<file path="src/rtl/instruction_loader_pkg.sv">
// instruction_loader_pkg: shared types and constants for the instruction-memory loader.
// Contents: loader state encoding, bytes per instruction word, halt word (shared with the CPU halt decode).
package instruction_loader_pkg;
    typedef enum logic [2:0] {
        ST_IDLE,
        ST_RECEIVE,
        ST_PRESENT,
        ST_STROBE,
        ST_DONE
    } state_t;
    localparam int BYTES_PER_WORD = 4;
    localparam logic [31:0] HALT_WORD = 32'hFFFF_FFFF;
endpackage

</file>
<file path="src/rtl/instruction_loader_if.sv">
// instruction_loader_if: control, UART byte stream and instruction-memory write port of the loader.
// Signals: i_load_start (start pulse), i_rx_data/i_rx_done (received byte + valid pulse),
//          o_instruction_address/o_instruction/o_flag_write_intruc (memory write port),
//          o_busy/o_load_done/o_overflow/o_rx_drop (status).
// Modports: master = the loader, slave = debug unit / UART / memory side.
interface instruction_loader_if #(
    parameter int SIZE_ADDR_PC = 32,
    parameter int SIZE_BYTE    = 8
);
    logic                    i_load_start;
    logic [SIZE_BYTE-1:0]    i_rx_data;
    logic                    i_rx_done;
    logic [SIZE_ADDR_PC-1:0] o_instruction_address;
    logic [SIZE_ADDR_PC-1:0] o_instruction;
    logic                    o_flag_write_intruc;
    logic                    o_busy;
    logic                    o_load_done;
    logic                    o_overflow;
    logic                    o_rx_drop;
    modport master (
        input  i_load_start, i_rx_data, i_rx_done,
        output o_instruction_address, o_instruction, o_flag_write_intruc,
        output o_busy, o_load_done, o_overflow, o_rx_drop
    );
    modport slave (
        output i_load_start, i_rx_data, i_rx_done,
        input  o_instruction_address, o_instruction, o_flag_write_intruc,
        input  o_busy, o_load_done, o_overflow, o_rx_drop
    );
endinterface

</file>
<file path="src/rtl/instruction_loader_byte_assembler.sv">
// instruction_loader_byte_assembler: packs received bytes MSB first into instruction words.
// Ports: i_clk, i_reset (async, active-low), i_clear (restart count), i_enable (accept bytes),
//        i_rx_data/i_rx_done (byte stream), o_word_next (word including the byte now arriving),
//        o_word_ready (pulse: the byte now arriving completes a word).
module instruction_loader_byte_assembler
    import instruction_loader_pkg::*;
#(
    parameter int SIZE_BYTE = 8,
    parameter int SIZE_WORD = 32
) (
    input  logic                 i_clk,
    input  logic                 i_reset,
    input  logic                 i_clear,
    input  logic                 i_enable,
    input  logic [SIZE_BYTE-1:0] i_rx_data,
    input  logic                 i_rx_done,
    output logic [SIZE_WORD-1:0] o_word_next,
    output logic                 o_word_ready
);
    localparam logic [1:0] LAST_BYTE = 2'(BYTES_PER_WORD - 1);
    // Only the bytes already received are stored; the final byte completes the word
    // combinationally so the loader can register the full word on the same edge.
    logic [SIZE_WORD-SIZE_BYTE-1:0] r_shift;
    logic [1:0]                     r_count;
    logic                           w_take;
    assign w_take       = i_enable && i_rx_done;
    assign o_word_next  = {r_shift, i_rx_data};
    assign o_word_ready = w_take && r_count == LAST_BYTE;
    always_ff @(posedge i_clk or negedge i_reset) begin
        if (!i_reset) begin
            r_shift <= '0;
            r_count <= '0;
        end else if (i_clear) begin
            r_count <= '0;
        end else if (w_take) begin
            r_shift <= o_word_next[SIZE_WORD-SIZE_BYTE-1:0];
            r_count <= r_count + 2'd1;
        end
    end
endmodule

</file>
<file path="src/rtl/instruction_loader.sv">
// instruction_loader: writes UART-received instruction words to consecutive memory indices from 0.
// Ports: i_clk, i_reset (async, active-low), bus (instruction_loader_if.master):
//        start pulse and byte stream in; memory address/data/write strobe and status flags out.
// A load ends after the halt word is written or after TOTAL_SIZE words (overflow).
module instruction_loader
    import instruction_loader_pkg::*;
#(
    parameter int SIZE_ADDR_PC = 32,
    parameter int TOTAL_SIZE   = 256,
    parameter int SIZE_BYTE    = 8,
    parameter logic [SIZE_ADDR_PC-1:0] HALT_WORD = SIZE_ADDR_PC'(instruction_loader_pkg::HALT_WORD)
) (
    input  logic                i_clk,
    input  logic                i_reset,
    instruction_loader_if.master bus
);
    localparam logic [SIZE_ADDR_PC-1:0] LAST_INDEX = SIZE_ADDR_PC'(TOTAL_SIZE - 1);
    state_t                  r_state;
    logic [SIZE_ADDR_PC-1:0] r_index;
    logic [SIZE_ADDR_PC-1:0] r_address;
    logic [SIZE_ADDR_PC-1:0] r_instruction;
    logic                    r_flag;
    logic                    r_busy;
    logic                    r_done;
    logic                    r_overflow;
    logic                    r_rx_drop;
    logic                    w_start;
    logic                    w_word_ready;
    logic [SIZE_ADDR_PC-1:0] w_word_next;
    assign w_start = bus.i_load_start && (r_state == ST_IDLE || r_state == ST_DONE);
    instruction_loader_byte_assembler #(
        .SIZE_BYTE (SIZE_BYTE),
        .SIZE_WORD (SIZE_ADDR_PC)
    ) u_assembler (
        .i_clk        (i_clk),
        .i_reset      (i_reset),
        .i_clear      (w_start),
        .i_enable     (r_state == ST_RECEIVE),
        .i_rx_data    (bus.i_rx_data),
        .i_rx_done    (bus.i_rx_done),
        .o_word_next  (w_word_next),
        .o_word_ready (w_word_ready)
    );
    always_ff @(posedge i_clk or negedge i_reset) begin
        if (!i_reset) begin
            r_state       <= ST_IDLE;
            r_index       <= '0;
            r_address     <= '0;
            r_instruction <= '0;
            r_flag        <= 1'b0;
            r_busy        <= 1'b0;
            r_done        <= 1'b0;
            r_overflow    <= 1'b0;
            r_rx_drop     <= 1'b0;
        end else begin
            // Bytes arriving while a word is being written have nowhere to go.
            if (bus.i_rx_done && (r_state == ST_PRESENT || r_state == ST_STROBE))
                r_rx_drop <= 1'b1;
            case (r_state)
                ST_IDLE, ST_DONE: begin
                    if (w_start) begin
                        r_state    <= ST_RECEIVE;
                        r_index    <= '0;
                        r_overflow <= 1'b0;
                        r_rx_drop  <= 1'b0;
                        r_done     <= 1'b0;
                        r_busy     <= 1'b1;
                    end
                end
                ST_RECEIVE: begin
                    // Address and data are loaded on entry to PRESENT so they are
                    // stable for a full cycle before the strobe rises.
                    if (w_word_ready) begin
                        r_instruction <= w_word_next;
                        r_address     <= r_index;
                        r_state       <= ST_PRESENT;
                    end
                end
                ST_PRESENT: begin
                    r_flag  <= 1'b1;
                    r_state <= ST_STROBE;
                end
                ST_STROBE: begin
                    r_flag  <= 1'b0;
                    r_index <= r_index + 1'b1;
                    if (r_instruction == HALT_WORD || r_index == LAST_INDEX) begin
                        r_state    <= ST_DONE;
                        r_busy     <= 1'b0;
                        r_done     <= 1'b1;
                        r_overflow <= r_instruction != HALT_WORD;
                    end else begin
                        r_state <= ST_RECEIVE;
                    end
                end
                default: r_state <= ST_IDLE;
            endcase
        end
    end
    assign bus.o_instruction_address = r_address;
    assign bus.o_instruction         = r_instruction;
    assign bus.o_flag_write_intruc   = r_flag;
    assign bus.o_busy                = r_busy;
    assign bus.o_load_done           = r_done;
    assign bus.o_overflow            = r_overflow;
    assign bus.o_rx_drop             = r_rx_drop;
endmodule
</file>
<file path="src/flat_wrapper.sv">
// flat-port wrapper written by rule: the top's interface ports become plain ports
module instruction_loader_flat import instruction_loader_pkg::*;
#(
    parameter int SIZE_ADDR_PC = 32,
    parameter int TOTAL_SIZE   = 256,
    parameter int SIZE_BYTE    = 8,
    parameter logic [SIZE_ADDR_PC-1:0] HALT_WORD = SIZE_ADDR_PC'(instruction_loader_pkg::HALT_WORD)
)
  (i_clk, i_reset, bus_i_load_start, bus_i_rx_data, bus_i_rx_done, bus_o_instruction_address, bus_o_instruction, bus_o_flag_write_intruc, bus_o_busy, bus_o_load_done, bus_o_overflow, bus_o_rx_drop);
  instruction_loader_if #(.SIZE_ADDR_PC(SIZE_ADDR_PC), .SIZE_BYTE(SIZE_BYTE)) bus_i ();
  input  logic i_clk;
  input  logic i_reset;
  input wire logic [$bits(bus_i.i_load_start)-1:0] bus_i_load_start;
  input wire logic [$bits(bus_i.i_rx_data)-1:0] bus_i_rx_data;
  input wire logic [$bits(bus_i.i_rx_done)-1:0] bus_i_rx_done;
  output wire logic [$bits(bus_i.o_instruction_address)-1:0] bus_o_instruction_address;
  output wire logic [$bits(bus_i.o_instruction)-1:0] bus_o_instruction;
  output wire logic [$bits(bus_i.o_flag_write_intruc)-1:0] bus_o_flag_write_intruc;
  output wire logic [$bits(bus_i.o_busy)-1:0] bus_o_busy;
  output wire logic [$bits(bus_i.o_load_done)-1:0] bus_o_load_done;
  output wire logic [$bits(bus_i.o_overflow)-1:0] bus_o_overflow;
  output wire logic [$bits(bus_i.o_rx_drop)-1:0] bus_o_rx_drop;
  assign bus_i.i_load_start = bus_i_load_start;
  assign bus_i.i_rx_data = bus_i_rx_data;
  assign bus_i.i_rx_done = bus_i_rx_done;
  assign bus_o_instruction_address = bus_i.o_instruction_address;
  assign bus_o_instruction = bus_i.o_instruction;
  assign bus_o_flag_write_intruc = bus_i.o_flag_write_intruc;
  assign bus_o_busy = bus_i.o_busy;
  assign bus_o_load_done = bus_i.o_load_done;
  assign bus_o_overflow = bus_i.o_overflow;
  assign bus_o_rx_drop = bus_i.o_rx_drop;
  instruction_loader #(.SIZE_ADDR_PC(SIZE_ADDR_PC), .TOTAL_SIZE(TOTAL_SIZE), .SIZE_BYTE(SIZE_BYTE), .HALT_WORD(HALT_WORD)) u_core (.i_clk(i_clk), .i_reset(i_reset), .bus(bus_i));
endmodule
</file>
<file path="config.mk">
export PLATFORM = asap7
export DESIGN_NAME = instruction_loader_flat
export DESIGN_NICKNAME = d
export VERILOG_FILES = /design/src/rtl/instruction_loader_pkg.sv /design/src/rtl/instruction_loader_if.sv /design/src/rtl/instruction_loader_byte_assembler.sv /design/src/rtl/instruction_loader.sv /design/src/flat_wrapper.sv
export SDC_FILE = /design/constraint.sdc
export NUM_CORES = 1
export LEC_CHECK = 0
export BUFFER_PORTS_ARGS = -buffer_cell BUFx4_ASAP7_75t_R
export CAP_MARGIN = 20
export CELL_PAD_IN_SITES_DETAIL_PLACEMENT = 1
export CELL_PAD_IN_SITES_GLOBAL_PLACEMENT = 1
export CORE_ASPECT_RATIO = 1.1
export CORE_MARGIN = 1.2
export CORE_UTILIZATION = 40
export CORNER = BC
export DETAILED_ROUTE_END_ITERATION = 10
export PLACE_DENSITY = 0.71
export SKIP_LAST_GASP = 1
export SLEW_MARGIN = 25
export SYNTH_ARGS = -nofsm -noshare
export SYNTH_HDL_FRONTEND = slang
export SYNTH_SLANG_ARGS = --single-unit
</file>
<file path="constraint.sdc">
# times in ps, capacitances in fF
create_clock -name i_clk -period 220 [get_ports i_clk]
set_clock_uncertainty 10 [all_clocks]
set_input_delay 11 -clock i_clk [delete_from_list [all_inputs] [get_ports i_clk]]
set_output_delay 11 -clock i_clk [all_outputs]
set_load 5 [all_outputs]
</file>
<file path="asap7_excerpts/config.mk">
# Some lines of asap7/config.mk
# The design's config.mk overrides what is set with ?=.
export DONT_USE_CELLS          = *x1p*_ASAP7* *xp*_ASAP7*
export DONT_USE_CELLS          += SDF* ICG*
export PLACE_DENSITY ?= 0.60
export MIN_ROUTING_LAYER       ?= M2
export MIN_CLK_ROUTING_LAYER   ?= M4
export MAX_ROUTING_LAYER       ?= M7
</file>
<file path="asap7_excerpts/tech.lef">
# Some lines of asap7/lef/asap7_tech_1x_201209.lef
LAYER M1
  TYPE ROUTING ;
  DIRECTION VERTICAL ;
  PITCH 0.036 ;
  WIDTH 0.018 ;
END M1
LAYER M2
  TYPE ROUTING ;
  DIRECTION HORIZONTAL ;
  WIDTH 0.018 ;
  PITCH 0.045 0.036 ;
END M2
LAYER M3
  TYPE ROUTING ;
  DIRECTION VERTICAL ;
  PITCH 0.036 ;
  WIDTH 0.018 ;
END M3
LAYER M4
  TYPE ROUTING ;
  DIRECTION HORIZONTAL ;
  PITCH 0.048 ;
  WIDTH 0.024 ;
END M4
LAYER M5
  TYPE ROUTING ;
  DIRECTION VERTICAL ;
  PITCH 0.048 ;
  WIDTH 0.024 ;
END M5
LAYER M6
  TYPE ROUTING ;
  DIRECTION HORIZONTAL ;
  PITCH 0.064 ;
  WIDTH 0.032 ;
END M6
LAYER M7
  TYPE ROUTING ;
  DIRECTION VERTICAL ;
  PITCH 0.064 ;
  WIDTH 0.032 ;
  TYPE ROUTING ;
  DIRECTION VERTICAL ;
END M7
# Some lines of asap7/lef/asap7sc7p5t_28_R_1x_220121a.lef
SITE asap7sc7p5t
  CLASS CORE ;
  SIZE 0.054 BY 0.270 ;
END asap7sc7p5t
</file>
<file path="asap7_excerpts/setRC.tcl">
# Some lines of asap7/setRC.tcl
# Resistance in kohm and capacitance in fF, per um of wire. Final timing uses extracted values instead.
set_layer_rc -layer M2 -resistance 4.62311E-02 -capacitance 1.84542E-01
set_layer_rc -layer M3 -resistance 3.63251E-02 -capacitance 1.53955E-01
set_layer_rc -layer M4 -resistance 2.03083E-02 -capacitance 1.89434E-01
set_layer_rc -layer M5 -resistance 1.93005E-02 -capacitance 1.71593E-01
set_layer_rc -layer M6 -resistance 1.18619E-02 -capacitance 1.76146E-01
set_layer_rc -layer M7 -resistance 1.25311E-02 -capacitance 1.47030E-01
set_wire_rc -signal -resistance 3.23151E-02 -capacitance 1.73323E-01
set_wire_rc -clock -resistance 5.13971E-02 -capacitance 1.44549E-01
</file>
<file path="asap7_excerpts/cells.lib">
/* Parts of the Liberty data used for synthesis and timing (excerpt, values as in the source). It
   holds, for a selection of cell families, the type with the most instances after synthesis (run
   1). It also covers part of the worst setup path after layout (run 1). Delay tables are given for
   some arcs of that path, cut to the rows and columns near its slews and loads. Of an arc's
   conditions, only those that set its delay on the path are kept. All files have the units and
   conditions of the first. Everything else is left out. */
/* asap7/lib/NLDM/asap7sc7p5t_AO_RVT_FF_nldm_211120.lib.gz */
library (asap7sc7p5t_AO_RVT_FF_nldm_211120) {
  delay_model : table_lookup;
  capacitive_load_unit (1,ff);
  leakage_power_unit : "1pW";
  time_unit : "1ps";
  voltage_unit : "1V";
  nom_temperature : 0;
  nom_voltage : 0.77;
  operating_conditions (PVT_0P77V_0C) {
    process : 1;
    temperature : 0;
    voltage : 0.77;
  }
  lu_table_template (delay_template_7x7_x1) {
    variable_1 : input_net_transition;
    variable_2 : total_output_net_capacitance;
  }
  cell (AO21x1_ASAP7_75t_R) {
    area : 0.08748;
    pin (Y) {
      direction : output;
      function : "(A1 * A2) + (B)";
      timing () {
        related_pin : "B";
        timing_sense : positive_unate;
        timing_type : combinational;
        when : "(!A1 * A2)";
        cell_fall (delay_template_7x7_x1) {
          index_1 ("5, 10");
          index_2 ("0.72, 1.44");
          values ( \
            "14.9859, 17.1689", \
            "16.1007, 18.2854" \
          );
        }
      }
    }
    pin (A1) {
      direction : input;
      capacitance : 0.620008;
    }
    pin (A2) {
      direction : input;
      capacitance : 0.634173;
    }
    pin (B) {
      direction : input;
      capacitance : 0.634463;
    }
  }
}
/* asap7/lib/NLDM/asap7sc7p5t_INVBUF_RVT_FF_nldm_220122.lib.gz */
library (asap7sc7p5t_INVBUF_RVT_FF_nldm_211120) {
  lu_table_template (delay_template_7x7_x1) {
    variable_1 : input_net_transition;
    variable_2 : total_output_net_capacitance;
  }
  cell (BUFx3_ASAP7_75t_R) {
    area : 0.08748;
    pin (Y) {
      direction : output;
      function : "A";
      timing () {
        related_pin : "A";
        timing_sense : positive_unate;
        timing_type : combinational;
        cell_fall (delay_template_7x7_x1) {
          index_1 ("20, 40, 80");
          index_2 ("1.44, 2.88");
          values ( \
            "16.8735, 18.4813", \
            "21.4569, 23.1935", \
            "27.9178, 29.7985" \
          );
        }
      }
    }
    pin (A) {
      direction : input;
      capacitance : 0.693513;
    }
  }
  cell (INVx1_ASAP7_75t_R) {
    area : 0.04374;
    leakage_power () {
      value : 32.6162;
    }
    pin (Y) {
      direction : output;
      function : "!A";
    }
    pin (A) {
      direction : input;
      capacitance : 0.683716;
    }
  }
}
/* asap7/lib/NLDM/asap7sc7p5t_OA_RVT_FF_nldm_211120.lib.gz */
library (asap7sc7p5t_OA_RVT_FF_nldm_211120) {
  cell (OA21x2_ASAP7_75t_R) {
    area : 0.10206;
    leakage_power () {
      value : 118.393;
    }
    pin (Y) {
      direction : output;
      function : "(A1 * B) + (A2 * B)";
    }
    pin (A1) {
      direction : input;
      capacitance : 0.618357;
    }
    pin (A2) {
      direction : input;
      capacitance : 0.64849;
    }
    pin (B) {
      direction : input;
      capacitance : 0.636321;
    }
  }
}
/* asap7/lib/NLDM/asap7sc7p5t_SIMPLE_RVT_FF_nldm_211120.lib.gz */
library (asap7sc7p5t_SIMPLE_RVT_FF_nldm_250407) {
  lu_table_template (delay_template_7x7) {
    variable_1 : input_net_transition;
    variable_2 : total_output_net_capacitance;
  }
  cell (NAND2x1_ASAP7_75t_R) {
    area : 0.08748;
    cell_leakage_power : 73.0228;
    leakage_power () {
      value : 73.0228;
    }
    pin (Y) {
      direction : output;
      function : "(!A) + (!B)";
    }
    pin (A) {
      direction : input;
      capacitance : 1.07898;
    }
    pin (B) {
      direction : input;
      capacitance : 1.08055;
    }
  }
  cell (OR4x2_ASAP7_75t_R) {
    area : 0.11664;
    pin (Y) {
      direction : output;
      function : "(A) + (B) + (C) + (D)";
      timing () {
        related_pin : "D";
        timing_sense : positive_unate;
        timing_type : combinational;
        cell_fall (delay_template_7x7) {
          index_1 ("10, 20");
          index_2 ("1.44, 2.88, 5.76");
          values ( \
            "32.4115, 35.6892, 40.9294", \
            "33.878, 37.1541, 42.398" \
          );
        }
      }
    }
    pin (A) {
      direction : input;
      capacitance : 0.656953;
    }
    pin (B) {
      direction : input;
      capacitance : 0.61397;
    }
    pin (C) {
      direction : input;
      capacitance : 0.611683;
    }
    pin (D) {
      direction : input;
      capacitance : 0.629715;
    }
  }
}
/* asap7/lib/NLDM/asap7sc7p5t_SEQ_RVT_FF_nldm_220123.lib */
library (asap7sc7p5t_SEQ_RVT_FF_nldm_220123) {
  lu_table_template (delay_template_7x7) {
    variable_1 : input_net_transition;
    variable_2 : total_output_net_capacitance;
  }
  cell (DFFASRHQNx1_ASAP7_75t_R) {
    area : 0.37908;
    leakage_power () {
      value : 190.671;
    }
    pin (QN) {
      direction : output;
      function : "IQN";
      timing () {
        related_pin : "CLK";
        timing_sense : non_unate;
        timing_type : rising_edge;
        cell_fall (delay_template_7x7) {
          index_1 ("10, 20");
          index_2 ("1.44, 2.88");
          values ( \
            "41.9779, 48.2945", \
            "44.7739, 51.0991" \
          );
        }
      }
    }
    pin (CLK) {
      direction : input;
      capacitance : 0.503152;
    }
    pin (D) {
      direction : input;
      capacitance : 0.623429;
    }
    pin (RESETN) {
      direction : input;
      capacitance : 0.802909;
    }
    pin (SETN) {
      direction : input;
      capacitance : 1.16446;
    }
    ff (IQN,IQNN) {
      clear : "!SETN";
      clocked_on : "CLK";
      next_state : "!D";
      preset : "!RESETN";
    }
  }
}
</file>
== Yosys cells after proc, flatten, opt, wreduce, memory -nomap -nowiden ==
Cells that the tools add are included.

* Register bits: 130
* Word-level logic and storage cells: 62

* $add $sub $neg: 2
* Equality and inequality tests: 11
* Muxes and demuxes: 20
* Bitwise logic cells: 1
* Reduce and logical (&&, ||, !) cells: 17

{| class="wikitable"
|+ Operators with widths
! kind !! number
|-
| $pmux 32 s2 || 1
|-
| $add 32x1->32 const B || 1
|-
| $eq 32x32->1 const B || 1
|-
| $eq 32x8->1 const B || 1
|-
| $mux 32 || 1
|-
| $ne 32x32->1 const B || 1
|-
| $pmux 3 s4 || 1
|-
| $mux 3 || 3
|-
| $mux 1 || 8
|-
| $pmux 1 s2 || 4
|-
| $reduce_and 2->1 || 4
|-
| $eq 3x2->1 const B || 2
|-
| $reduce_bool 2->1 || 3
|-
| $logic_and 1x1->1 || 4
|-
| $mux 2 || 2
|-
| $ne 2x2->1 const B || 2
|-
| $eq 3x1->1 const B || 1
|-
| $eq 3x3->1 const B || 1
|-
| $logic_not 3->1 || 1
|-
| $logic_or 1x1->1 || 3
|-
| $reduce_and 3->1 || 1
|-
| $add 2x1->2 const B || 1
|-
| $eq 2x2->1 const B || 1
|-
| $ne 2x1->1 const B || 1
|-
| 2 further kinds || 2
|}

== Depth between registers and ports, before layout ==
Gate-level depths: netlist (run 1).

* Depth after elaboration: 6
* Mapped depth: 9

== Hierarchy ==
From an unflattened synthesis (run 1), not the netlist that was laid out.

* Cell total of the unflattened synthesis: 666
* Area total of the unflattened synthesis: 92.568 um^2

{| class="wikitable"
|+ By module, submodules not included
! module !! instances !! cells each !! area each (um^2) !! sequential area each (um^2)
|-
| instruction_loader || 1 || 543 || 74.781 || 39.424
|-
| instruction_loader_byte_assembler || 1 || 123 || 17.788 || 9.856
|}

== Worst setup path before layout (run 1) ==
No wires, ideal clock.

* Path kind: reg2reg
* Start point: register u_core.r_state[1]
* End point: register u_core.r_instruction[15] (netlist: u_core.bus.o_instruction[15])
* Arrival time: 203.5 ps
* Data required time: 195.3 ps
* Path slack: -8.2 ps
* Cell stages (with the launch flop): 9
* Buffers on the path: 4
* Period minus slack after synthesis: 228.2 ps
* Cell sequence: DFFASRHQNx1 BUFx2 INVx1 OR4x1 BUFx3 NOR3x1 BUFx2 BUFx2 OA21x2

* Longest elaborated chain between the ends: 4

{| class="wikitable"
|+ RTL lines
! item !! RTL line !! RTL
|-
| start: declaration || instruction_loader.sv:18 || <nowiki>state_t r_state;</nowiki>
|-
| start signal: assignment || instruction_loader.sv:46 || <nowiki>r_state <= ST_IDLE;</nowiki>
|-
| start signal: assignment || instruction_loader.sv:62 || <nowiki>r_state <= ST_RECEIVE;</nowiki>
|-
| start signal: assignment || instruction_loader.sv:76 || <nowiki>r_state <= ST_PRESENT;</nowiki>
|-
| $eq 3x1->1 (*) || instruction_loader.sv:38, instruction_loader.sv:59 ||
|-
| $logic_and 1x1->1 || instruction_loader_byte_assembler.sv:26 || <nowiki>assign w_take = i_enable && i_rx_done;</nowiki>
|-
| $logic_and 1x1->1 || instruction_loader_byte_assembler.sv:28 || <nowiki>assign o_word_ready = w_take && r_count == LAST_BYTE;</nowiki>
|-
| $reduce_and 2->1 (no source line) (*) || - ||
|-
| end signal: assignment || instruction_loader.sv:74 || <nowiki>r_instruction <= w_word_next;</nowiki>
|-
| end: declaration || instruction_loader.sv:21 || <nowiki>logic [SIZE_ADDR_PC-1:0] r_instruction;</nowiki>
|}

Every way passes the cells marked *; elsewhere a longest branch is shown, timed or not.
A chain may end at the register's enable or synchronous reset.

== Worst setup path after layout (run 1) ==
* Start point: register u_core.r_index[2]
* End point: register u_core.r_index[23]

* Longest elaborated chain between the ends: 2

{| class="wikitable"
|+ RTL lines
! item !! RTL line !! RTL
|-
| start: declaration || instruction_loader.sv:19 || <nowiki>logic [SIZE_ADDR_PC-1:0] r_index;</nowiki>
|-
| start signal: assignment || instruction_loader.sv:85 || <nowiki>r_index <= r_index + 1'b1;</nowiki>
|-
| $add 32x1->32 || instruction_loader.sv:85 ||
|-
| $pmux 32 s2 || instruction_loader.sv:59 || <nowiki>case (r_state)</nowiki>
|}

Every way passes these cells.

== Cells and area after synthesis (run 1), for the excerpt's cell types ==
{| class="wikitable"
|+ Cells by type
! cell !! number !! area of all instances (um^2)
|-
| DFFASRHQNx1 || 130 || 49.280
|-
| INVx1 || 112 || 4.899
|-
| NAND2x1 || 62 || 5.424
|-
| OA21x2 || 61 || 6.226
|-
| AO21x1 || 45 || 3.937
|-
| BUFx3 || 6 || 0.525
|-
| types not in the excerpt (21) || 212 || 20.412
|-
| total || 628 || 90.702
|}

== Slew, load and delay along the final worst setup path (run 1) ==
Extracted parasitics: loads include the wires, and delays are computed at the effective capacitance, not at the whole load.

* Path kind: reg2reg
* Launch clock arrival: 61.8 ps

{| class="wikitable"
|+ Arcs
! cell !! timing arc !! edges !! wire delay to the input (ps) !! slew at the input (ps) !! load (fF) !! arc delay (ps)
|-
| DFFASRHQNx1 || CLK to QN || rise to fall || 0.0 || 12.6 || 1.70 || 43.8
|-
| BUFx3 || A to Y || fall to fall || 0.1 || 20.7 || 1.80 || 17.4
|-
| OR3x1 || A to Y || fall to fall || 0.3 || 6.9 || 1.41 || 20.8
|-
| OR4x2 || D to Y || fall to fall || 0.2 || 12.3 || 3.90 || 37.5
|-
| OR4x2 || A to Y || fall to fall || 0.9 || 19.9 || 7.51 || 41.7
|-
| OA211x2 || A1 to Y || fall to fall || 2.0 || 30.5 || 0.77 || 26.4
|-
| AO21x1 || B to Y || fall to fall || 0.1 || 9.5 || 0.65 || 15.8
|}

* Arrival time: 268.9 ps
* Data required time: 266.3 ps
* Path slack: -2.6 ps

==> run metrics, run 1 <==
result of the run=complete, but fails checks; violations in the final reports=setup timing; number of primary I/O pins=81; Tcrit/Tclk final=101%; final setup violation count=8; worst-path maximum fanout=8; worst setup timing slack at the placement stage=-9.76 ps; DRC violations left=0; most used cells in the layout excluding fill and tap cells=DFFASRHQNx1_ASAP7_75t_R (130), TIEHIx1_ASAP7_75t_R (130), INVx1_ASAP7_75t_R (110); number of vias after detailed routing=6580; endpoint class of the critical path=flop; number of nets at the end of the flow=938; count of final max-slew check failures=0; Pre-Repair DR Iteration Count=4; ordered cell list for the critical path=BUFx3, OR3x1, OR4x2, OR4x2, OA211x2, AO21x1; Die Outline Area=305 µm²; number of hold violations in the final report=0; count of yosys warnings during synthesis=1; count of standard-cell rows=57; worst r2r src=u_core.r_index[2]$_DFFE_PN0P_; routed wire length on M4=94 µm; share of post-route cells with drive strength above 1=37.0%; max capacitance violation total=0; aggregate global routing overflow=0; post-DR vias/cell=6.25; Initial Utilization=41.2%; clk buf depth=2; wire length of the first global-routing pass=3270 µm; cell area after layout=120 µm²; via count of the first global-routing pass=6562; post-route antenna net violation count=0; Die Width=16.8 µm; biggest area contributors in the synthesized netlist=DFFASRHQNx1_ASAP7_75t_R (54%), OA21x2_ASAP7_75t_R (6.9%), NAND2x1_ASAP7_75t_R (6.0%), INVx1_ASAP7_75t_R (5.4%), AO21x1_ASAP7_75t_R (4.3%); required time at the endpoint of the critical path=266 ps; crit path DAT=269 ps; minimum period implied by the final worst setup slack=223 ps; cell area after placement=111 µm²; routability congestion estimate=0.555; CTS Root Cell=BUFx4_ASAP7_75t_R; post-synth cell types=27; Cell Area, Synth=90.7 µm²; standard cell with the maximum stage delay on the critical path=DFFASRHQNx1_ASAP7_75t_R; Layout Area Growth over Synthesis=32.6%; maximum number of pins on one net before global-route repair=47; Die H=18.2 µm; Final Routed Wirelength=2010 µm; Max Clk Rate=4490 MHz; Final Worst Setup Slack=-2.57 ps; pin slew with the least headroom to its limit=113 ps; cell count of the worst reg-to-reg path=6; Leak Pwr=66.1 nW; number of violations reported at the end of detailed-routing iteration 0=182; M3 Wirelength=1110 µm; DPL Wire Length=1450 µm; average cell area after synthesis=0.144 µm²; Inserted Diodes=0; number of port buffers=80; R2R setup slack=-3 ps; TritonCTS sink count=130; unrepaired setup endpoints after global routing=yes; standard cell core area=220 µm²; TritonCTS Buffers=17; dominant cell type by area after synthesis=DFFASRHQNx1_ASAP7_75t_R; most prevalent standard cell on the critical path=OR4x2_ASAP7_75t_R; CTS tree=done; worst r2r dst=u_core.r_index[23]$_DFFE_PN0P_; worst-skew pair later-pin latency=63 ps; biggest cell delay along the critical path=44 ps; share of the synthesized area in the top cell type=54.3%; type of the tightest min-delay check=input port to asynchronous set/reset pin; Max transition margin=64.6%; flop and latch count out of synthesis=130; CP startpoint kind=flop; clock transition at the register clock pins on the worst setup and hold paths after CTS=13 ps; per-cell routed wire length=1.91 µm; power per cell area=35600 nW/µm²; dominant delay contributor by cell family on the critical path=simple AND/OR/NAND/NOR gates; peak supply drop=0.00891 V; total number of H-tree levels=4; worst path buffer plus inverter count=1; Post-Synthesis Cells=628; M2 wire length=754 µm; overall routing resource usage=8.25%; CP Class=flop to flop; sequential area share after synthesis=54.3%
synthesized netlist by cell type:
| library cell | number |
|---|---|
| AO21x2_ASAP7_75t_R | 2 |
| BUFx2_ASAP7_75t_R | 24 |
| OR3x2_ASAP7_75t_R | 1 |
| OAI21x1_ASAP7_75t_R | 5 |
| OA21x2_ASAP7_75t_R | 61 |
| AOI21x1_ASAP7_75t_R | 16 |
| AO32x1_ASAP7_75t_R | 1 |
| OR5x1_ASAP7_75t_R | 8 |
| TIEHIx1_ASAP7_75t_R | 1 |
| XNOR2x2_ASAP7_75t_R | 1 |
| BUFx4f_ASAP7_75t_R | 1 |
| AND3x1_ASAP7_75t_R | 14 |
| AO21x1_ASAP7_75t_R | 45 |
| OR3x1_ASAP7_75t_R | 15 |
| INVx1_ASAP7_75t_R | 112 |
| OR2x2_ASAP7_75t_R | 10 |
| BUFx3_ASAP7_75t_R | 6 |
| AND2x2_ASAP7_75t_R | 33 |
| OAI22x1_ASAP7_75t_R | 1 |
| NOR3x1_ASAP7_75t_R | 1 |
| DFFASRHQNx1_ASAP7_75t_R | 130 |
| AND4x1_ASAP7_75t_R | 8 |
| OA211x2_ASAP7_75t_R | 17 |
| NOR2x1_ASAP7_75t_R | 25 |
| OR4x1_ASAP7_75t_R | 26 |
| NAND2x1_ASAP7_75t_R | 62 |
| BUFx6f_ASAP7_75t_R | 2 |
how the worst max path moves through the flow:
stage / start / end / slack [ps] / cells past startpoint
finish: u_core.r_index[2]$_DFFE_PN0P_ / u_core.r_index[23]$_DFFE_PN0P_ / -3 / 6
global route: u_core.r_index[2]$_DFFE_PN0P_ / u_core.r_index[25]$_DFFE_PN0P_ / -6 / 6
CTS: u_core.r_index[2]$_DFFE_PN0P_ / u_core.r_index[23]$_DFFE_PN0P_ / -0.7 / 6
detailed placement: u_core.r_index[2]$_DFFE_PN0P_ / u_core.r_index[21]$_DFFE_PN0P_ / -10 / 6
global placement: u_core.r_index[2]$_DFFE_PN0P_ / u_core.r_index[21]$_DFFE_PN0P_ / -5 / 6
floorplan: u_core.r_index[2]$_DFFE_PN0P_ / u_core.r_index[28]$_DFFE_PN0P_ / -8 / 6
cell families (layout without fill, tap and decap cells):
logic type	after synthesis	after routing	share of synthesized area (%)
compound gates	148	148	16.6
xor+xnor	1	1	0.177
buf+inv	145	327	8.36
flops	130	130	54.3
other cells	1	130	0.0482
simple gates	203	203	20.5
layer usage:
metal	track usage, %	up-vias	part of all wire [%]
M1	-	2505	-
M2	17.1	3757	38
M3	18.9	257	55
M4	1.79	61	4.7
M5	2.14	0	2.2
M6	0	0	0
M7	0	-	0
report_power, final:
group          leakage [nW]  internal [W]  switching (W)
clock                  4.38      0.000479       0.000434
sequential             14.8       0.00130       0.000223
combinational          46.9      0.000888       0.000966
total                  66.1       0.00266        0.00162
registers in the layout, indices dropped and copies added, names as in the netlist:
name,cells
u_core.bus.o_instruction,32
u_core.bus.o_instruction_address,32
u_core.r_index,32
u_core.u_assembler.r_shift,24
u_core.r_state,3
u_core.u_assembler.r_count,2
u_core.bus.o_busy,1
u_core.bus.o_flag_write_intruc,1
u_core.bus.o_load_done,1
u_core.bus.o_overflow,1
u_core.bus.o_rx_drop,1
area by class of cell:
class | count | area [µm²]
clock buffer | 17 | 3.37
clock inverter | 15 | 2.13
fill | 1549 | 100
inverter | 112 | 4.93
multi-input combinational | 352 | 34.0
sequential | 130 | 49.3
tap | 114 | 3.32
tie | 130 | 5.69
timing repair buffer | 183 | 17.6
through the flow:
step / setup TNS [ps] / std cells / total power, W / utilization, % / hold WS [ps]
after global placement: -20.7 / 970 / 0.00336 / 50.3 / 12.3
after CTS: -1.33 / 1048 / 0.00432 / 54.4 / 1.99
after global routing: -55.7 / 1053 / 0.00443 / 54.6 / 3.23
final: -11.6 / 1053 / 0.00429 / 54.6 / 2.92
after floorplan: -20.6 / 757 / 0.00280 / - / -15.9
after detailed placement: -66.1 / 970 / 0.00338 / 50.3 / 11.6
worst min-delay path, stage by stage:
cell and delay [ps]:
BUFx2_ASAP7_75t_R 10, BUFx2_ASAP7_75t_R 11, BUFx2_ASAP7_75t_R 11, BUFx4_ASAP7_75t_R 16
BUFx2_ASAP7_75t_R 42
repair_timing:
| action | in CTS | in global routing |
|---|---|---|
| gates cloned | 0 | 0 |
| gates resized for setup | 3 | 1 |
| hold buffers | 44 | 0 |
| endpoints found under the hold margin | 154 | 0 |
| setup endpoints to repair | 15 | 24 |
| pin swaps | 6 | 19 |
| setup buffers | 2 | 5 |
Power figures use the tool's default switching activity.
==> inputs of run 2 (changes only) <==
--- a/config.mk
+++ b/config.mk
@@ -14,7 +14,7 @@
 export CORE_UTILIZATION = 40
 export CORNER = BC
 export DETAILED_ROUTE_END_ITERATION = 10
-export PLACE_DENSITY = 0.71
+export PLACE_DENSITY = 0.77
 export SKIP_LAST_GASP = 1
 export SLEW_MARGIN = 25
 export SYNTH_ARGS = -nofsm -noshare
==> run 2 against run 1 <==
  * The flow still finishes with violations (setup timing)
  * Fmax is 2.3% lower
  * Core utilization is 0.25 points higher
  * Final cell count is 0.19% higher
  * Routed wire length is 4.0% higher
  * Sequential power hardly changed
  * Combinational power is 3% higher
  * Flip-flop and latch count stayed put
  * Design area is 0.46% higher
  * Non-clock buffer count is 2 higher
  * Die area stayed put
  * Register-to-register slack worse by 5 ps
  * Worst setup slack worse by 5.1 ps
  * Largest cell class unchanged
==> run metrics, run 2 (same netlist as run 1, synthesis figures left out) <==
count of final max-slew check failures=0 (unchanged); Inserted Diodes=0 (unchanged); most used cells in the layout excluding fill and tap cells=DFFASRHQNx1_ASAP7_75t_R (130), TIEHIx1_ASAP7_75t_R (130), INVx1_ASAP7_75t_R (110) (unchanged); Max transition margin=64.8% (was 64.6%); total number of H-tree levels=4 (unchanged); number of port buffers=80 (unchanged); final setup violation count=16 (was 8); routability congestion estimate=0.562 (was 0.555); Max Clk Rate=4390 MHz (was 4490 MHz); overall routing resource usage=8.48% (was 8.25%); cell area after layout=121 µm² (was 120 µm²); CP startpoint kind=flop (unchanged); Filler Cells Inserted=1532 (was 1549); M3 Use GR=19.5% (was 18.9%); number of primary I/O pins=81 (unchanged); Tcrit/Tclk final=104% (was 101%); startpoint of the worst hold path=bus_i_rx_done; cell area after placement=110 µm² (was 111 µm²); number of violations reported at the end of detailed-routing iteration 0=170 (was 182); worst setup path startpoint=u_core.r_index[6]$_DFFE_PN0P_ (was u_core.r_index[2]$_DFFE_PN0P_); DPL Wire Length=1520 µm (was 1450 µm); TritonCTS Buffers=17 (unchanged); power per cell area=37100 nW/µm² (was 35600 nW/µm²); number of hold violations in the final report=0 (unchanged); post-route antenna net violation count=0 (unchanged); via count of the first global-routing pass=6553 (was 6562); Die Width=16.8 µm (unchanged); global-route M4 utilization=2.14% (was 1.79%); result of the run=complete, but fails checks (unchanged); total power of the final layout=0.00448 W (was 0.00429 W); peak supply drop=0.00922 V (was 0.00891 V); Die Outline Area=305 µm² (unchanged); Pre-Repair DR Iteration Count=3 (was 4); Leak Pwr=67.4 nW (was 66.1 nW); unrepaired setup endpoints after global routing=yes (unchanged); TritonCTS sink count=130 (unchanged); type of the tightest min-delay check=input port to flop (was input port to asynchronous set/reset pin); Initial Utilization=41.2% (unchanged); pin slew with the least headroom to its limit=113 ps (about the same); number of nets at the end of the flow=940 (was 938); clock transition at the register clock pins on the worst setup and hold paths after CTS=12 ps (was 13 ps); CP Class=flop to flop (unchanged); share of post-route cells with drive strength above 1=37.1% (was 37.0%); DRC violations left=0 (unchanged); violations in the final reports=setup timing (unchanged); layer with the highest usage after global routing=M3 (unchanged); worst r2r src=u_core.r_index[6]$_DFFE_PN0P_ (was u_core.r_index[2]$_DFFE_PN0P_); number of vias after detailed routing=6673 (was 6580); Layout Area Growth over Synthesis=33.2% (was 32.6%); CTS Root Cell=BUFx4_ASAP7_75t_R (unchanged); M2 track demand over resource=17.5% (was 17.1%); clk buf depth=2 (unchanged); wire length of the first global-routing pass=3330 µm (was 3270 µm); endpoint class of the critical path=flop (unchanged); Final Routed Wirelength=2090 µm (was 2010 µm); standard cell core area=220 µm² (unchanged); Die H=18.2 µm (unchanged); required time at the endpoint of the critical path=263 ps (was 266 ps); post-DR vias/cell=6.33 (was 6.25); Final Worst Setup Slack=-7.72 ps (was -2.57 ps); Setup TNS=-44.6 ps (was -11.6 ps); CTS tree=done (unchanged); minimum period implied by the final worst setup slack=228 ps (was 223 ps); worst-path maximum fanout=4 (was 8); per-cell routed wire length=1.98 µm (was 1.91 µm); crit path DAT=271 ps (was 269 ps); aggregate global routing overflow=0 (unchanged); maximum number of pins on one net before global-route repair=45 (was 47); max capacitance violation total=0 (unchanged); count of standard-cell rows=57 (unchanged); worst-skew pair later-pin latency=69 ps (was 63 ps)
run 2: report_power, final:
part	total (W)	internal [W]	switching, W
logic	0.00190	0.000917	0.000987
clock network	0.00106	0.000668	0.000389
registers	0.00152	0.00130	0.000222
total	0.00448	0.00288	0.00160
run 2: cell type report:
cell class | instances | area (µm²) | area share [%]
tie | 130 | 5.69 | 4.71
multi-input combinational | 352 | 34.1 | 28.2
clock inverter | 8 | 0.714 | 0.591
clock buffer | 24 | 5.00 | 4.14
tap | 114 | 3.32 | 2.75
timing repair buffer | 185 | 17.8 | 14.7
sequential | 130 | 49.3 | 40.8
inverter | 112 | 4.93 | 4.08
run 2: critical path, stage by stage, from the launching register on:
cell	delay [ps]
DFFASRHQNx1_ASAP7_75t_R	44
OR4x1_ASAP7_75t_R	32
OR5x1_ASAP7_75t_R	43
OR5x1_ASAP7_75t_R	40
OA211x2_ASAP7_75t_R	26
AO21x1_ASAP7_75t_R	17
run 2: through the flow:
step / std cells / util, % / hold WS (ps) / setup slack [ps]
2_1_floorplan: 757 / - / -15.9 / -7.72
3_3_place_gp: 968 / 50.1 / 8.48 / 1.23
3_5_place_dp: 968 / 50.1 / 9.29 / -2.12
4_1_cts: 1043 / 54.2 / 2.00 / 0.576
5_1_grt: 1055 / 54.9 / 1.77 / -8.32
6_report: 1055 / 54.9 / 2.13 / -7.72
run 2: what timing repair did:
| action | 4_1_cts | 5_1_grt |
|---|---|---|
| gates cloned | 0 | 1 |
| hold buffers | 43 | 1 |
| setup buffers | 0 | 10 |
| pin swaps | 4 | 14 |
| resized for setup | 1 | 7 |
| setup endpoints to repair | 6 | 34 |
| endpoints found under the hold margin | 155 | 5 |
run 2: worst paths after layout:
path	endpoint	slack (ps)	cells after the start
max	u_core.r_index[22]$_DFFE_PN0P_	-8	5
min	u_core.u_assembler.r_count[0]$_DFFE_PN0P_	2	5
max reg2reg	u_core.r_index[22]$_DFFE_PN0P_	-8	5
min reg2reg	u_core.bus.o_load_done$_DFFE_PN0P_	29	1
max in group asynchronous	u_core.u_assembler.r_shift[5]$_DFFE_PN0P_	114	7
min in group asynchronous	u_core.u_assembler.r_shift[18]$_DFFE_PN0P_	7	6
run 2: metal layers:
| layer | wire length (µm) | up-vias |
|---|---|---|
| M5 | 52 | 0 |
| M3 | 1160 | 319 |
| M4 | 124 | 58 |
| M1 | - | 2509 |
| M2 | 751 | 3787 |
| M7 | 0 | - |
| M6 | 0 | 0 |
==> inputs of run 3 (changes only) <==
--- a/config.mk
+++ b/config.mk
@@ -5,16 +5,14 @@
 export SDC_FILE = /design/constraint.sdc
 export NUM_CORES = 1
 export LEC_CHECK = 0
-export BUFFER_PORTS_ARGS = -buffer_cell BUFx4_ASAP7_75t_R
+export BUFFER_PORTS_ARGS = -buffer_cell BUFx2_ASAP7_75t_R
 export CAP_MARGIN = 20
-export CELL_PAD_IN_SITES_DETAIL_PLACEMENT = 1
-export CELL_PAD_IN_SITES_GLOBAL_PLACEMENT = 1
 export CORE_ASPECT_RATIO = 1.1
 export CORE_MARGIN = 1.2
 export CORE_UTILIZATION = 40
 export CORNER = BC
 export DETAILED_ROUTE_END_ITERATION = 10
-export PLACE_DENSITY = 0.77
+export PLACE_DENSITY = 0.65
 export SKIP_LAST_GASP = 1
 export SLEW_MARGIN = 25
 export SYNTH_ARGS = -nofsm -noshare
==> run 3 against run 2 <==
  * Sequential power about the same
  * Routed wire length fell by 14%
  * The run ends with hold timing, setup timing unresolved
  * Combinational power fell by 9%
  * Global-route usage decreased by 1.1 points
  * Hold slack got worse by 4.6 ps
  * Largest power group unchanged
  * Flip-flop and latch count did not move
  * Largest cell class unchanged
  * Critical path type unchanged
  * Final cell count about the same
  * Design area is 2.4% lower
==> run metrics, run 3 (same netlist as run 1, synthesis figures left out) <==
result of the run=complete, but fails checks (unchanged); violations in the final reports=hold timing, setup timing (was setup timing); crit path DAT=267 ps (was 271 ps); Max Clk Rate=4510 MHz (was 4390 MHz); TritonCTS Buffers=17 (unchanged); number of hold violations in the final report=3 (was 0); Die H=18.2 µm (unchanged); required time at the endpoint of the critical path=265 ps (was 263 ps); sw power=0.00158 W (was 0.00160 W); CP Class=flop to flop (unchanged); number of vias after detailed routing=6521 (was 6673); worst-path maximum fanout=4 (unchanged); most used cells in the layout excluding fill and tap cells=BUFx2_ASAP7_75t_R (130), DFFASRHQNx1_ASAP7_75t_R (130), TIEHIx1_ASAP7_75t_R (130) (was DFFASRHQNx1_ASAP7_75t_R (130), TIEHIx1_ASAP7_75t_R (130), INVx1_ASAP7_75t_R (110)); cell area after layout=118 µm² (was 121 µm²); part of the power in registers=36.0% (was 33.9%); Leak Pwr=63.2 nW (was 67.4 nW); standard cell core area=220 µm² (unchanged); Final Routed Wirelength=1800 µm (was 2090 µm); number of nets at the end of the flow=941 (was 940); Post-Route Hold Slack=-2.48 ps (was 2.13 ps); Setup TNS=-2.26 ps (was -44.6 ps); CP startpoint kind=flop (unchanged); routability congestion estimate=0.559 (was 0.562); DPL Wire Length=1300 µm (was 1520 µm); worst setup path startpoint=u_core.r_index[2]$_DFFE_PN0P_ (was u_core.r_index[6]$_DFFE_PN0P_); design internal power=0.00261 W (was 0.00288 W); clock transition at the register clock pins on the worst setup and hold paths after CTS=11 ps (was 12 ps); Final Worst Setup Slack=-1.52 ps (was -7.72 ps); overall routing resource usage=7.42% (was 8.48%); total number of H-tree levels=4 (unchanged); post-route antenna net violation count=0 (unchanged); Die Outline Area=305 µm² (unchanged); worst-skew pair later-pin latency=63 ps (was 69 ps); M3 Wirelength=940 µm (was 1160 µm); number of violations reported at the end of detailed-routing iteration 0=104 (was 170); DRC violations left=0 (unchanged); unrepaired setup endpoints after global routing=yes (unchanged); via count of the first global-routing pass=5995 (was 6553); wire length of the first global-routing pass=2940 µm (was 3330 µm); per-cell routed wire length=1.70 µm (was 1.98 µm); maximum number of pins on one net before global-route repair=46 (was 45); share of total power consumed by net switching=37.7% (was 35.7%); Tcrit/Tclk final=101% (was 104%); combinational power share=40.9% (was 42.5%); post-DR vias/cell=6.18 (was 6.33); count of final max-slew check failures=0 (unchanged); final setup violation count=2 (was 16); utilization of the core after routing=53.6% (was 54.9%); max capacitance violation total=0 (unchanged); Initial Utilization=41.2% (unchanged); final instance count without filler cells=1056 (was 1055); uppermost routed layer=M5 (unchanged); Die Width=16.8 µm (unchanged); number of port buffers=80 (unchanged); Inserted Diodes=0 (unchanged); clk buf depth=2 (unchanged); worst r2r src=u_core.r_index[2]$_DFFE_PN0P_ (was u_core.r_index[6]$_DFFE_PN0P_); Pre-Repair DR Iteration Count=2 (was 3); number of placed instances, taps included=971 (was 968); share of post-route cells with drive strength above 1=37.0% (was 37.1%); power per cell area=35600 nW/µm² (was 37100 nW/µm²); endpoint class of the critical path=flop (unchanged); count of standard-cell rows=57 (unchanged); number of primary I/O pins=81 (unchanged); Clock power frac=23.1% (was 23.6%); M2 wire length=696 µm (was 751 µm); Layout Area Growth over Synthesis=30.0% (was 33.2%); CTS tree=done (unchanged); Max transition margin=53.9% (was 64.8%); minimum period implied by the final worst setup slack=222 ps (was 228 ps); aggregate global routing overflow=0 (unchanged); CTS Root Cell=BUFx4_ASAP7_75t_R (unchanged); TritonCTS sink count=130 (unchanged); pin slew with the least headroom to its limit=148 ps (was 113 ps); routed wire length on M4=117 µm (was 124 µm); cell area after placement=109 µm² (was 110 µm²); peak supply drop=0.00836 V (was 0.00922 V); type of the tightest min-delay check=input port to asynchronous set/reset pin (was input port to flop)
[run 3: metrics by stage]
stage	setup WS (ps)	total power, W	hold WS (ps)
detailed placement	1.76	0.00321	13.7
global route	-5.23	0.00434	0.470
finish	-1.52	0.00420	-2.48
global placement	3.08	0.00320	14.0
floorplan	-7.72	0.00280	-15.9
CTS	1.58	0.00422	0.0517
[run 3: final timing paths]
check | cells past startpoint | endpoint | slack (ps)
max reg2reg | 5 | u_core.r_index[22]$_DFFE_PN0P_ | -2
min in group i_clk | 5 | u_core.u_assembler.r_count[0]$_DFFE_PN0P_ | 1
max in group asynchronous | 5 | u_core.bus.o_instruction_address[25]$_DFFE_PN0P_ | 157
max | 5 | u_core.r_index[22]$_DFFE_PN0P_ | -2
min reg2reg | 1 | u_core.bus.o_load_done$_DFFE_PN0P_ | 29
min | 5 | u_core.bus.o_instruction[30]$_DFFE_PN0P_ | -2
[run 3: worst max-delay path, cell delays in order, from the launching register on]
cell and delay (ps):
DFFASRHQNx1_ASAP7_75t_R 45, OR4x1_ASAP7_75t_R 31, OR5x1_ASAP7_75t_R 44, OR5x1_ASAP7_75t_R 42, OA211x2_ASAP7_75t_R 26, AO21x1_ASAP7_75t_R 17
[run 3: layer usage]
layer	track usage, %	vias up
M1	-	2511
M7	0	-
M4	1.93	58
M2	16.6	3666
M3	15.8	286
M6	0	0
M5	1.80	0
[run 3: layout make-up]
cell class	count	area (µm²)
clock buffer	21	4.14
clock inverter	11	1.28
fill	1174	102
inverter	112	4.93
multi-input combinational	352	34.0
sequential	130	49.3
tap	114	3.32
tie	130	5.69
timing repair buffer	186	15.3
[run 3: power groups by stage]
| stage | Combinational [W] | Clock [W] | Sequential (W) |
|---|---|---|---|
| 2_1_floorplan | 0.00130 | 0 | 0.00150 |
| 3_3_place_gp | 0.00167 | 0 | 0.00153 |
| 3_5_place_dp | 0.00167 | 0 | 0.00153 |
| 4_1_cts | 0.00173 | 0.000976 | 0.00152 |
| 5_1_grt | 0.00180 | 0.00101 | 0.00153 |
| 6_report | 0.00172 | 0.000967 | 0.00151 |
[run 3: what timing repair did]
item | CTS | global route
setup buffers | 0 | 3
gates resized for setup | 0 | 2
hold buffers | 50 | 0
pin swaps | 1 | 2
setup endpoints to repair | 2 | 24
endpoints found under the hold margin | 154 | 0
